--- config.mk ---
export PLATFORM = asap7
export DESIGN_NAME = drive_arbiter
export DESIGN_NICKNAME = d
export VERILOG_FILES = /design/src/rtl/drive_pkg.sv /design/src/rtl/cmd_watchdog.sv /design/src/rtl/drive_arbiter.sv
export SDC_FILE = /design/constraint.sdc
export NUM_CORES = 1
export LEC_CHECK = 0
export ABC_CLOCK_PERIOD_IN_PS = 403
export BUFFER_PORTS_ARGS = -buffer_cell BUFx2_ASAP7_75t_R
export CORE_MARGIN = 1
export CORE_UTILIZATION = 62
export CORNER = BC
export CTS_BUF_LIST = BUFx8_ASAP7_75t_R
export DETAILED_ROUTE_END_ITERATION = 7
export PLACE_DENSITY_LB_ADDON = 0.12
export SYNTH_ARGS = -nofsm -noshare
export SYNTH_HDL_FRONTEND = slang
export SYNTH_HIERARCHICAL = 1
export SYNTH_MINIMUM_KEEP_SIZE = 0
export SYNTH_SLANG_ARGS = --single-unit
--- constraint.sdc ---
# times in ps, capacitances in fF
create_clock -name clk -period 403 [get_ports clk]
set_input_delay 60.45 -clock clk [delete_from_list [all_inputs] [get_ports clk]]
set_output_delay 60.45 -clock clk [all_outputs]
set_load 0.5 [all_outputs]
--- src/rtl/drive_pkg.sv ---
// Shared types and motor command codes for the drive arbiter and the decision tree.
package drive_pkg;

  typedef enum logic [1:0] {IDLE, MAN, AUTO, DRAIN} arb_state_t;

  typedef enum logic [1:0] {
    SRC_NONE = 2'b00,
    SRC_MAN  = 2'b01,
    SRC_AUTO = 2'b10
  } src_t;

  localparam logic [7:0] CMD_STOP  = 8'h00;
  localparam logic [7:0] CMD_FWD   = 8'h01;
  localparam logic [7:0] CMD_REV   = 8'h02;
  localparam logic [7:0] CMD_LEFT  = 8'h03;
  localparam logic [7:0] CMD_RIGHT = 8'h04;

endpackage

--- src/rtl/cmd_watchdog.sv ---
// Saturating cycle counter that fires a single expire pulse at LIMIT-1 and
// stays disarmed until the next clear.
module cmd_watchdog #(
  parameter int unsigned LIMIT = 16
) (
  input  logic clk,
  input  logic rst_n,
  input  logic clr_i,
  input  logic en_i,
  output logic expire_o
);

  localparam int W = (LIMIT > 1) ? $clog2(LIMIT) : 1;
  localparam logic [W-1:0] LAST = W'(LIMIT - 1);

  logic [W-1:0] cnt_q;
  logic         armed_q;
  logic         at_last;

  assign at_last  = (cnt_q == LAST);
  assign expire_o = en_i && !clr_i && armed_q && at_last;

  always_ff @(posedge clk or negedge rst_n) begin
    if (!rst_n) begin
      cnt_q   <= '0;
      armed_q <= 1'b1;
    end else if (clr_i) begin
      cnt_q   <= '0;
      armed_q <= 1'b1;
    end else if (en_i) begin
      if (!at_last) cnt_q <= cnt_q + 1'b1;
      if (expire_o) armed_q <= 1'b0;
    end
  end

endmodule

--- src/rtl/drive_arbiter.sv ---
// Single owner of the motor-command channel: manual vs autonomous source with
// forced STOP + hold on every switch. DRIVE_ARB_STATS_EN adds event counters.
module drive_arbiter
  import drive_pkg::*;
#(
  parameter int unsigned CMD_W            = 8,
  parameter int unsigned TIMEOUT_CYCLES   = 50_000_000,
  parameter int unsigned STOP_HOLD_CYCLES = 5_000_000
) (
  input  logic             clk,
  input  logic             rst_n,
  input  logic             manual_on,
  input  logic             auto_on,
  input  logic             e_stop,
  input  logic [CMD_W-1:0] man_cmd,
  input  logic             man_valid,
  output logic             man_ready,
  input  logic [CMD_W-1:0] auto_cmd,
  input  logic             auto_valid,
  output logic             auto_ready,
  output logic [CMD_W-1:0] motor_cmd,
  output logic             motor_valid,
  input  logic             motor_ready,
  output logic [1:0]       active_src,
  output logic             timeout_pulse
`ifdef DRIVE_ARB_STATS_EN
  ,
  output logic [15:0]      timeout_count,
  output logic [15:0]      estop_count
`endif
);

  arb_state_t       state_q, state_d, target, tgt_q;
  src_t             src;
  logic [CMD_W-1:0] motor_cmd_q, acc_cmd;
  logic             motor_valid_q, timeout_pulse_q, hold_run_q;
  logic             slot_free, hs, accept, enter_drain, load_stop;
  logic             wd_en, wd_clr, wd_expire;
  logic             hold_en, hold_clr, hold_expire;

  always_comb begin
    if (e_stop)         target = IDLE;
    else if (manual_on) target = MAN;
    else if (auto_on)   target = AUTO;
    else                target = IDLE;
  end

  assign slot_free = !motor_valid_q || motor_ready;
  assign hs        = motor_valid_q && motor_ready;

  always_comb begin
    state_d     = state_q;
    src         = SRC_NONE;
    man_ready   = 1'b0;
    auto_ready  = 1'b0;
    accept      = 1'b0;
    acc_cmd     = man_cmd;
    enter_drain = 1'b0;
    wd_en       = 1'b0;
    case (state_q)
      IDLE: if (target != IDLE) begin
        state_d     = DRAIN;
        enter_drain = 1'b1;
      end
      MAN: begin
        src = SRC_MAN;
        if (target != MAN) begin
          state_d     = DRAIN;
          enter_drain = 1'b1;
        end else begin
          man_ready = slot_free;
          accept    = man_valid && slot_free;
          wd_en     = !accept;
        end
      end
      AUTO: begin
        src     = SRC_AUTO;
        acc_cmd = auto_cmd;
        if (target != AUTO) begin
          state_d     = DRAIN;
          enter_drain = 1'b1;
        end else begin
          auto_ready = slot_free;
          accept     = auto_valid && slot_free;
          wd_en      = !accept;
        end
      end
      DRAIN: if (hold_expire) state_d = target;
      default: state_d = IDLE;
    endcase
  end

  // Both a source switch and a watchdog expiry overwrite any unaccepted payload.
  assign load_stop = enter_drain || wd_expire;
  assign wd_clr    = ((state_q != MAN) && (state_q != AUTO)) || accept;

  // Hold only counts once the STOP has been handed to the driver.
  assign hold_en  = hold_run_q && !e_stop;
  assign hold_clr = (state_q != DRAIN) || e_stop || (target != tgt_q);

  cmd_watchdog #(.LIMIT(TIMEOUT_CYCLES)) u_wdog (
    .clk(clk), .rst_n(rst_n), .clr_i(wd_clr), .en_i(wd_en), .expire_o(wd_expire)
  );

  cmd_watchdog #(.LIMIT(STOP_HOLD_CYCLES)) u_hold (
    .clk(clk), .rst_n(rst_n), .clr_i(hold_clr), .en_i(hold_en), .expire_o(hold_expire)
  );

  always_ff @(posedge clk or negedge rst_n) begin
    if (!rst_n) begin
      state_q         <= IDLE;
      tgt_q           <= IDLE;
      hold_run_q      <= 1'b0;
      timeout_pulse_q <= 1'b0;
      motor_cmd_q     <= CMD_W'(CMD_STOP);
      motor_valid_q   <= 1'b0;
    end else begin
      state_q         <= state_d;
      tgt_q           <= target;
      hold_run_q      <= (state_q == DRAIN) && (hold_run_q || hs);
      timeout_pulse_q <= wd_expire;
      if (load_stop) begin
        motor_cmd_q   <= CMD_W'(CMD_STOP);
        motor_valid_q <= 1'b1;
      end else if (accept) begin
        motor_cmd_q   <= acc_cmd;
        motor_valid_q <= 1'b1;
      end else if (motor_ready) begin
        motor_valid_q <= 1'b0;
      end
    end
  end

  assign motor_cmd     = motor_cmd_q;
  assign motor_valid   = motor_valid_q;
  assign active_src    = src;
  assign timeout_pulse = timeout_pulse_q;

`ifdef DRIVE_ARB_STATS_EN
  logic        e_stop_q;
  logic [15:0] tcnt_q, ecnt_q;

  always_ff @(posedge clk or negedge rst_n) begin
    if (!rst_n) begin
      e_stop_q <= 1'b0;
      tcnt_q   <= '0;
      ecnt_q   <= '0;
    end else begin
      e_stop_q <= e_stop;
      if (wd_expire && (tcnt_q != 16'hFFFF)) tcnt_q <= tcnt_q + 1'b1;
      if (e_stop && !e_stop_q && (ecnt_q != 16'hFFFF)) ecnt_q <= ecnt_q + 1'b1;
    end
  end

  assign timeout_count = tcnt_q;
  assign estop_count   = ecnt_q;
`endif

endmodule
==> results_dict.tcl, run 1 <==
set metrics [dict create \
    numCtsBuffers 9 \
    synth_comb_area_leader "simple AND/OR/NAND/NOR gates" \
    yosys.cell_types.count 39 \
    core_region_area_um2 89.8 \
    areaGrowthSynthToFinish_pct 14.2 \
    yosys_warnings 34 \
    n_fill_cell 480 \
    seq_area_um2 25.0 \
    worstRegToRegCells 9 \
    post-cts-setup-buffers 0 \
    fin_setup_tns_ps 0 \
    min_period_ps 330 \
    p_leak_nw 30.2 \
    dp_hpwl_um 718 \
    criticalPathCategory "reg2reg" \
    synthAdderAreaFrac_pct 0 \
    n_antenna_cell 0 \
    start_util_pct 63.0 \
    hold_viol_final 0 \
    holdBufCountCts 0 \
    critPathLaunch "state_q[0]$_DFFE_PN0P_" \
    slew_violations 0 \
    fin_util_pct 72.0 \
    cpPeakStageDelay_ps 81 \
    clock_skew_ps 3.27 \
    portBuffers 37 \
    row_count 35 \
    wl_per_cell_um 1.79 \
    grt_pass1_vias 3639 \
    min_path_type "reg2reg" \
    grt_usage_pct 9.38 \
    end_kind "flip-flop" \
    worstPathRequired_ps 429 \
    drc 0 \
    syn_avg_cell_area_um2 0.144 \
    final_cell_mix "66 x DFFASRHQNx1, 66 x TIEHIx1, 39 x INVx1, 37 x BUFx2, 31 x AND3x1" \
    layout.cells.non_filler 562 \
    cp.depth 9 \
    routed_wl_mm 1.01 \
    critPathBufInv 1 \
    netlist_instances 392 \
    cts_sinks 66 \
    cp_max_fo 16 \
    outcome "completed" \
    hold_start "u_wdog/armed_q$_DFFE_PN1P_" \
    ys_seq_area_share_pct 44.2 \
    place_inst 547 \
    powerDensity_nw_per_um2 6570 \
    htree_levels 3 \
    fp.dieW_um 11.6 \
    crit_chain "INVx3 -> AND2x2 -> AND2x2 -> AO32x1 -> NAND2x1 -> OR3x1 -> OR5x1 -> OAI21x1 -> AND3x2" \
    drtAntennaViolNets 0 \
    final_nets 512 \
    die_area_um2 133 \
    timing.final.crit_share_pct 81.8 \
    worstPathArrival_ps 355 \
    dr.pass1.iters 4 \
    multi_input_comb_area_um2 27.8 \
    critPathSlowestCell "DFFASRHQNx1" \
    slew_headroom_pct 28.7 \
    cts_resized 0 \
    num_vias 4043 \
    grt_pass1_wl_mm 1.67 \
    root_buffer "BUFx8" \
    max_freq_ghz 3.03 \
    crit_top_cell "AND2x2" \
    synthSimpleGateAreaFrac_pct 29.9 \
    clk_pin_slew_ps 11 \
    ir_drop_mv 2.49 \
    die_y_um 11.6 \
    max_cap_viol_count 0 \
    synth_compound_area_share_pct 14.7 \
    grt_max_degree 67 \
    worst_slew_pin_slew_ps 228 \
    setup-violations-final 0 \
    whs_ps 39.6 \
    clk_latency_ps 41 \
    grt-ovfl-total 0 \
    gp_congestion 0.605 \
    cp-start-kind "flip-flop" \
    synth-seq-cells 66 \
    tritoncts "done" \
    rr_startpoint "state_q[0]$_DFFE_PN0P_" \
    holdPathStages 1 \
    drt_iter0_markers 176 \
    ios 38 \
    power.total_uw 424 \
    viasPerCell 7.19 \
    synthXorXnorAreaFrac_pct 4.53 \
    cts_buffer_depth 2 \
    drive_gt1_share_pct 27.0 \
    critPathTopFamily "simple AND/OR/NAND/NOR gates" \
    synthesis.area_um2 56.6 \
    rsz0062_at_grt "false" \
]
-- stage by stage --
| stage | cell area [µm²] | worst slack, ps |
|---|---|---|
| 6_report | 64.6 | 73.4 |
| 3_3_place_gp | 62.6 | 86.6 |
| 2_1_floorplan | 59.4 | 86.1 |
| 4_1_cts | 64.6 | 77.7 |
| 5_1_grt | 64.6 | 68.4 |
| 3_5_place_dp | 62.6 | 80.0 |
-- per-layer routing --
layer / wire [µm] / global-route usage [%] / vias to the layer above
M1: - / - / 1514
M5: 35 / 2.68 / 0
M7: 0 / 0 / -
M2: 358 / 21.7 / 2206
M6: 0 / 0 / 0
M3: 513 / 19.3 / 279
M4: 100 / 2.29 / 44
-- path summary, 6_finish.rpt --
check | endpoint | slack, ps
min in group asynchronous | motor_cmd[5]$_DFFE_PN0P_ | 58
max in group asynchronous | u_wdog/armed_q$_DFFE_PN1P_ | 254
setup reg to reg | u_wdog/cnt_q[24]$_DFFE_PN0P_ | 73
hold / removal | u_wdog/armed_q$_DFFE_PN1P_ | 40
hold reg to reg | u_wdog/armed_q$_DFFE_PN1P_ | 40
setup / recovery | u_wdog/cnt_q[24]$_DFFE_PN0P_ | 73
-- sequential cells by signal (all words and copies together), names as in the netlist, 2 cells and up --
register	flops
u_wdog/cnt_q	26
u_hold/cnt_q	23
motor_cmd	8
state_q	2
tgt_q	2
-- synthesized netlist by cell type (all sizes together) --
cell / n / share of area [%]
AO222: 1 / 0.31
AND3: 33 / 5.2
DFFASRHQN: 66 / 44
AO21: 13 / 2.0
AND4: 7 / 1.3
NAND3: 1 / 0.28
AO32: 3 / 0.62
TIEHI: 3 / 0.23
AO221: 1 / 0.26
AND5: 6 / 1.2
OR4: 17 / 3.1
NOR3: 4 / 1.1
OA21: 3 / 0.54
OAI21: 21 / 4.3
AOI21: 7 / 1.4
OR2: 12 / 1.9
OA211: 18 / 3.7
XOR2: 5 / 1.4
BUF: 18 / 3.1
NOR2: 11 / 1.8
AND2: 19 / 3.0
OR3: 28 / 4.4
NAND2: 27 / 4.3
AO31: 2 / 0.82
XNOR2: 11 / 3.1
OR5: 12 / 2.5
INV: 41 / 3.4
AOI211: 2 / 0.62
-- cells by family (layout without fill, tap and decap cells) --
family / after synthesis / after routing
simple gates: 177 / 177
buf+inv: 59 / 96
compound gates: 71 / 71
other cells: 3 / 66
xor+xnor: 16 / 16
flops: 66 / 66
-- power by group --
group,switching [mW],internal (mW),total (mW)
sequential,0.00549,0.155,0.161
combinational,0.0334,0.0236,0.0571
clock,0.0910,0.116,0.207
total,0.130,0.295,0.424
-- cell type report --
cell class	instances	area share [%]
clock inverter	5	0.429
sequential	66	38.7
clock buffer	10	2.71
inverter	41	2.95
timing repair buffer	40	4.58
tie	66	4.47
multi-input combinational	264	43.0
tap	70	3.16
Power figures use the tool's default switching activity.
==> run 2, diff against run 1 <==
--- a/config.mk
+++ b/config.mk
@@ -5,10 +5,10 @@
 export SDC_FILE = /design/constraint.sdc
 export NUM_CORES = 1
 export LEC_CHECK = 0
-export ABC_CLOCK_PERIOD_IN_PS = 403
+export ABC_CLOCK_PERIOD_IN_PS = 285
 export BUFFER_PORTS_ARGS = -buffer_cell BUFx2_ASAP7_75t_R
 export CORE_MARGIN = 1
-export CORE_UTILIZATION = 62
+export CORE_UTILIZATION = 56
 export CORNER = BC
 export CTS_BUF_LIST = BUFx8_ASAP7_75t_R
 export DETAILED_ROUTE_END_ITERATION = 7
==> constraint.sdc (replaced) <==
# times in ps, capacitances in fF
create_clock -name clk -period 285 [get_ports clk]
set_input_delay 42.75 -clock clk [delete_from_list [all_inputs] [get_ports clk]]
set_output_delay 42.75 -clock clk [all_outputs]
set_load 0.5 [all_outputs]
==> run 2 against run 1 <==
Compared with the run above:
- clock skew fell by 0.19 ps
- critical endpoint is now motor_cmd[1]$_DFFE_PN0P_
- critical path type unchanged
- largest power group unchanged
- critical path depth did not move
- highest routed layer unchanged
- setup slack got worse by 58 ps
==> results_dict.tcl, run 2 (synthesized netlist as in run 1, its figures left out) <==
set metrics [dict create \
    setup_ws_ps 15.4 \
    dp_hpwl_um 774 \
    fp.dieW_um 12.1 \
    max_freq_ghz 3.71 \
    areaGrowthSynthToFinish_pct 18.2 \
    setup-violations-final 0 \
    cp-start-kind "flip-flop" \
    slew_headroom_pct 67.1 \
    use_m2_pct 21.9 \
    cts_buffer_depth 2 \
    clock_skew_ps 3.08 \
    dr.pass1.iters 4 \
    grt_pass1_wl_mm 1.77 \
    wl_per_cell_um 1.81 \
    n_antenna_cell 0 \
    final_nets 528 \
    grt.busiest_layer "M2" \
    grt_usage_pct 9.08 \
    ir_drop_mv 5.08 \
    num_vias 4143 \
    grt_pass1_vias 3814 \
    largest-register "u_wdog/cnt_q" \
    grt_max_degree 30 \
    power.total_uw 641 \
    drive_gt1_share_pct 30.5 \
    core_region_area_um2 97.1 \
    worstPathRequired_ps 320 \
    drtAntennaViolNets 0 \
    start_util_pct 58.3 \
    grtUsagem4_pct 2.23 \
    max_cap_viol_count 0 \
    ios 38 \
    tritoncts "done" \
    numCtsBuffers 9 \
    timing.final.crit_share_pct 94.6 \
    worstPathArrival_ps 305 \
    min_period_ps 270 \
    portBuffers 37 \
    powerDensity_nw_per_um2 9580 \
    dp_slack_ps 11.4 \
    grt-ovfl-total 0 \
    r2r_end "motor_cmd[1]$_DFFE_PN0P_" \
    worst_slew_pin_slew_ps 105 \
    rsz0062_at_grt "false" \
    end_kind "flip-flop" \
    r2r_setup_slack_ps 15 \
    cts_resized 0 \
    fin_setup_tns_ps 0 \
    route.layer.m2.wl_um 398 \
    routed_wl_mm 1.05 \
    post-cts-setup-buffers 0 \
    die_area_um2 145 \
    cts_sinks 66 \
    die_y_um 12.1 \
    clk_latency_ps 41 \
    hold_viol_final 0 \
    cp_max_fo 9 \
    viasPerCell 7.13 \
    holdBufCountCts 0 \
    min_path_type "in2async" \
    largest_reg_flops 26 \
    dpl_cell_area_um2 64.5 \
    place_inst 565 \
    fin_util_pct 68.9 \
    drc 0 \
    slew_violations 0 \
    htree_levels 3 \
    outcome "completed" \
    rr_startpoint "u_wdog/cnt_q[25]$_DFFE_PN0P_" \
    wl_m3_um 514 \
    dr_wl_m4_um 101 \
    whs_ps 18.5 \
    final_cell_mix "66 x DFFASRHQNx1, 66 x TIEHIx1, 37 x BUFx2, 36 x INVx1, 31 x AND3x1" \
    gp_congestion 0.573 \
    design_area_um2 66.9 \
    drt_iter0_markers 114 \
    p_leak_nw 32.9 \
    use_m3_pct 17.7 \
    clk_pin_slew_ps 12 \
    layout.cells.non_filler 581 \
    criticalPathCategory "reg2reg" \
    row_count 36 \
    root_buffer "BUFx8" \
    worstRegToRegCells 9 \
]
-- run 2: cell count changes in the layout (fill, tap and decap cells not counted), sizes merged --
cell / previous run / this run
BUF: 50 / 67
-- run 2: cell type report --
type                    instances  area [µm²]
clock buffers                  11        1.92
clock inverters                 5       0.437
fillers                       492        30.2
inverters                      41        1.97
multi-input cells             264        28.2
flip-flops and latches         66        25.0
well taps                      72        2.10
tie cells                      66        2.89
repair buffers                 56        4.42
-- run 2: worst max path at each step --
stage	slack, ps	from	depth (start not counted)	end
after floorplan	0.1	state_q[1]$_DFFE_PN0P_	14	motor_cmd[0]$_DFFE_PN0P_
final	15	u_wdog/cnt_q[25]$_DFFE_PN0P_	9	motor_cmd[1]$_DFFE_PN0P_
after global routing	6	u_wdog/cnt_q[25]$_DFFE_PN0P_	9	motor_cmd[1]$_DFFE_PN0P_
after detailed placement	11	e_stop	11	u_wdog/cnt_q[24]$_DFFE_PN0P_
after CTS	15	u_wdog/cnt_q[25]$_DFFE_PN0P_	9	motor_cmd[1]$_DFFE_PN0P_
after global placement	16	e_stop	11	u_wdog/cnt_q[24]$_DFFE_PN0P_
-- run 2: critical path, cell delays in order, from the launching register on --
cell	delay, ps
DFFASRHQNx1	49
INVx1	10
AND4x1	22
AND5x1	30
AND5x1	30
AND4x1	26
AND3x1	24
AOI21x1	7
OA211x2	34
OA211x2	30
-- run 2: layer usage --
metal	up-vias	part of all wire (%)
M3	285	49
M7	-	0
M4	41	9.6
M5	0	3.3
M1	1547	-
M6	0	0
M2	2270	38
-- run 2: power by group --
group,switching (mW),internal (mW)
clock network,0.146,0.184
logic,0.0478,0.0350
registers,0.00800,0.219
==> run 3, diff against run 2 <==
--- a/config.mk
+++ b/config.mk
@@ -5,10 +5,11 @@
 export SDC_FILE = /design/constraint.sdc
 export NUM_CORES = 1
 export LEC_CHECK = 0
+export ABC_AREA = 1
 export ABC_CLOCK_PERIOD_IN_PS = 285
 export BUFFER_PORTS_ARGS = -buffer_cell BUFx2_ASAP7_75t_R
-export CORE_MARGIN = 1
-export CORE_UTILIZATION = 56
+export CORE_MARGIN = 1.2
+export CORE_UTILIZATION = 57
 export CORNER = BC
 export CTS_BUF_LIST = BUFx8_ASAP7_75t_R
 export DETAILED_ROUTE_END_ITERATION = 7
==> run 3 against run 2 <==
Compared with the run above:
- non-clock buffer count fell by 4
- worst hold slack improved by 4.8 ps
- synthesized cell count rose by 57%
- via count rose by 27%
- first-iteration DRC count fell by 22%
- routed wire length rose by 30%
- clock-buffer cell count rose by 1
- register-to-register slack barely moved
- largest power group is now combinational logic
==> results_dict.tcl, run 3 <==
set metrics [dict create \
    outcome "completed" \
    viasPerCell 6.51 \
    synth_largest_area_cell "DFFASRHQNx1" \
    clk_latency_ps 40 \
    critPathSlowestCell "DFFASRHQNx1" \
    final_cell_mix "102 x NAND2x1, 101 x NOR2x1, 76 x INVx1, 66 x DFFASRHQNx1, 66 x TIEHIx1" \
    layout.cells.non_filler 807 \
    die_area_um2 199 \
    power_switching_uw 540 \
    cp-start-kind "flip-flop" \
    p_seq_share_pct 22.9 \
    r2r_end "motor_cmd[6]$_DFFE_PN0P_" \
    fin_setup_tns_ps 0 \
    root_buffer "BUFx8" \
    design_area_um2 87.3 \
    p_sw_share_pct 46.4 \
    drt_iter0_markers 89 \
    grt_usage_pct 8.75 \
    synth_commonest_cells "102 x NAND2x1, 101 x NOR2x1, 75 x INVx1" \
    place_inst 792 \
    wl_m3_um 653 \
    whs_ps 23.3 \
    core_region_area_um2 132 \
    multi_input_comb_area_um2 46.5 \
    end_kind "flip-flop" \
    numCtsBuffers 9 \
    dpl_cell_area_um2 85.0 \
    largest_reg_flops 26 \
    mostFrequentLayoutCell "NAND2x1" \
    areaGrowthSynthToFinish_pct 11.8 \
    synth-seq-cells 66 \
    r2r_setup_slack_ps 14 \
    grt_pass1_vias 4828 \
    die_y_um 14.1 \
    yosys_warnings 34 \
    crit_chain "NAND2x1 -> NOR2x1 -> NAND2x1 -> OAI21x1 -> AO21x1 -> NOR2x1 -> AND4x1 -> INVx1 -> OAI21x1 -> NOR3x2 -> NAND3x1 -> NAND2x2" \
    yosys.cell_types.count 35 \
    row_count 42 \
    tritoncts "done" \
    slew_violations 0 \
    grt-ovfl-total 0 \
    drive_gt1_share_pct 20.2 \
    netlist_instances 614 \
    wl_per_cell_um 1.69 \
    clkPwrFrac_pct 27.8 \
    drc 0 \
    critPathCapture "motor_cmd[6]$_DFFE_PN0P_" \
    rr_startpoint "state_q[1]$_DFFE_PN0P_" \
    cts_sinks 66 \
    power.total_mw 1.16 \
    worstPathArrival_ps 305 \
    dp_hpwl_mm 1.04 \
    cp_max_fo 10 \
    hold_viol_final 0 \
    p_leak_nw 41.9 \
    worstPathRequired_ps 320 \
    fp.dieW_um 14.1 \
    num_vias 5255 \
    min_period_ps 271 \
    powerDensity_nw_per_um2 13300 \
    post-cts-setup-buffers 0 \
    yosysTopAreaCellShare_pct 32.1 \
    worstRegToRegCells 12 \
    route.layer.m2.wl_um 571 \
    htree_levels 3 \
    min_path_type "in2async" \
    slew_headroom_pct 56.9 \
    gp_congestion 0.574 \
    grt_max_degree 38 \
    cts_resized 0 \
    syn_avg_cell_area_um2 0.127 \
    start_util_pct 59.3 \
    synthMostInstantiatedCell "NAND2x1" \
    ys_seq_area_share_pct 32.1 \
    n_fill_cell 762 \
    clk_pin_slew_ps 12 \
    synthArstFlopShare_pct 100 \
    comb_power_share_pct 49.4 \
    max_cap_viol_count 0 \
    routed_wl_mm 1.37 \
    final_nets 743 \
    n_antenna_cell 0 \
    holdBufCountCts 0 \
    setup-violations-final 0 \
    criticalPathCategory "reg2reg" \
    grt_pass1_wl_mm 2.27 \
    ir_drop_mv 4.36 \
    synthesis.area_um2 78.0 \
    cts_buffer_depth 2 \
    max_freq_ghz 3.69 \
    timing.final.crit_share_pct 95.0 \
    rsz0062_at_grt "false" \
    largest-register "u_wdog/cnt_q" \
    dr.pass1.iters 4 \
    synth_flop_cell "DFFASRHQNx1" \
    drtAntennaViolNets 0 \
    worst_slew_pin_slew_ps 138 \
    seq_area_um2 25.0 \
    clock_skew_ps 2.30 \
    critPathLaunch "state_q[1]$_DFFE_PN0P_" \
    p_int_uw 624 \
    ios 38 \
    dr_wl_m4_um 122 \
    portBuffers 37 \
    cpPeakStageDelay_ps 59 \
    yosys-top-cells-area "DFFASRHQNx1 32%, NAND2x1 11%, NOR2x1 11%, OAI21x1 6.9%, NAND3x1 6.0%" \
]
[run 3: cell count changes after synthesis, sizes merged, moves of 10 or more]
cell and change:
OR2 -10, OR5 -12, OA21 +18, NAND2 +87, OR4 -13, INV +43, XNOR2 -10, OAI21 +25
OA211 -18, OR3 -27, AND3 -14, NOR2 +106, AOI21 +22, NAND3 +28
[run 3: layer usage]
metal,GRT usage [%],share of wire [%]
M5,2.08,1.3
M2,22.1,42
M7,0,0
M4,1.81,8.9
M3,16.8,48
M6,0,0
[run 3: power groups by stage]
stage          Combinational [mW]  Clock [mW]  Sequential, mW
2_1_floorplan               0.517           0           0.269
3_3_place_gp                0.569           0           0.270
3_5_place_dp                0.573           0           0.271
4_1_cts                     0.576       0.325           0.266
5_1_grt                     0.600       0.337           0.268
6_report                    0.574       0.323           0.266
[run 3: kinds of logic after synthesis]
kind of cell / share of synthesized area, %
compound gates: 16.6
xor+xnor: 1.07
buf+inv: 8.13
flops: 32.1
other cells: 0.168
simple gates: 41.9
[run 3: per-stage QoR]
step	worst slack, ps	util (%)
2_1_floorplan	-5.93	-
3_3_place_gp	19.4	64.6
3_5_place_dp	16.1	64.6
4_1_cts	14.6	66.3
5_1_grt	4.66	66.3
6_report	14.1	66.3
[run 3: cell type report]
cell class                      instances  share of cell area [%]
Sequential cell                        66                    28.7
Tap cell                               84                    2.81
Tie cell                               66                    3.31
Inverter                               84                    4.48
Timing Repair Buffer                   52                    4.80
Clock buffer                           12                    2.41
Multi-Input combinational cell        440                    53.3
Clock inverter                          3                   0.201
[run 3: worst min-delay path by stage]
| stage | startpoint | to | slack [ps] |
|---|---|---|---|
| floorplan | rst_n | u_hold/armed_q$_DFFE_PN1P_ | 17 |
| global placement | u_hold/armed_q$_DFFE_PN1P_ | u_hold/armed_q$_DFFE_PN1P_ | 39 |
| detailed placement | u_hold/armed_q$_DFFE_PN1P_ | u_hold/armed_q$_DFFE_PN1P_ | 40 |
| CTS | rst_n | u_hold/cnt_q[0]$_DFFE_PN0P_ | 25 |
| global route | rst_n | u_hold/cnt_q[0]$_DFFE_PN0P_ | 25 |
| finish | rst_n | u_hold/cnt_q[0]$_DFFE_PN0P_ | 23 |
[run 3: worst max-delay path: cells and delay by family, from the launching register on]
kind                   cells  cell delay, ps
AOI/OAI and AO/OA          3              41
buffers and inverters      1              11
and+or+nand+nor            8             152
DFF                        1              59
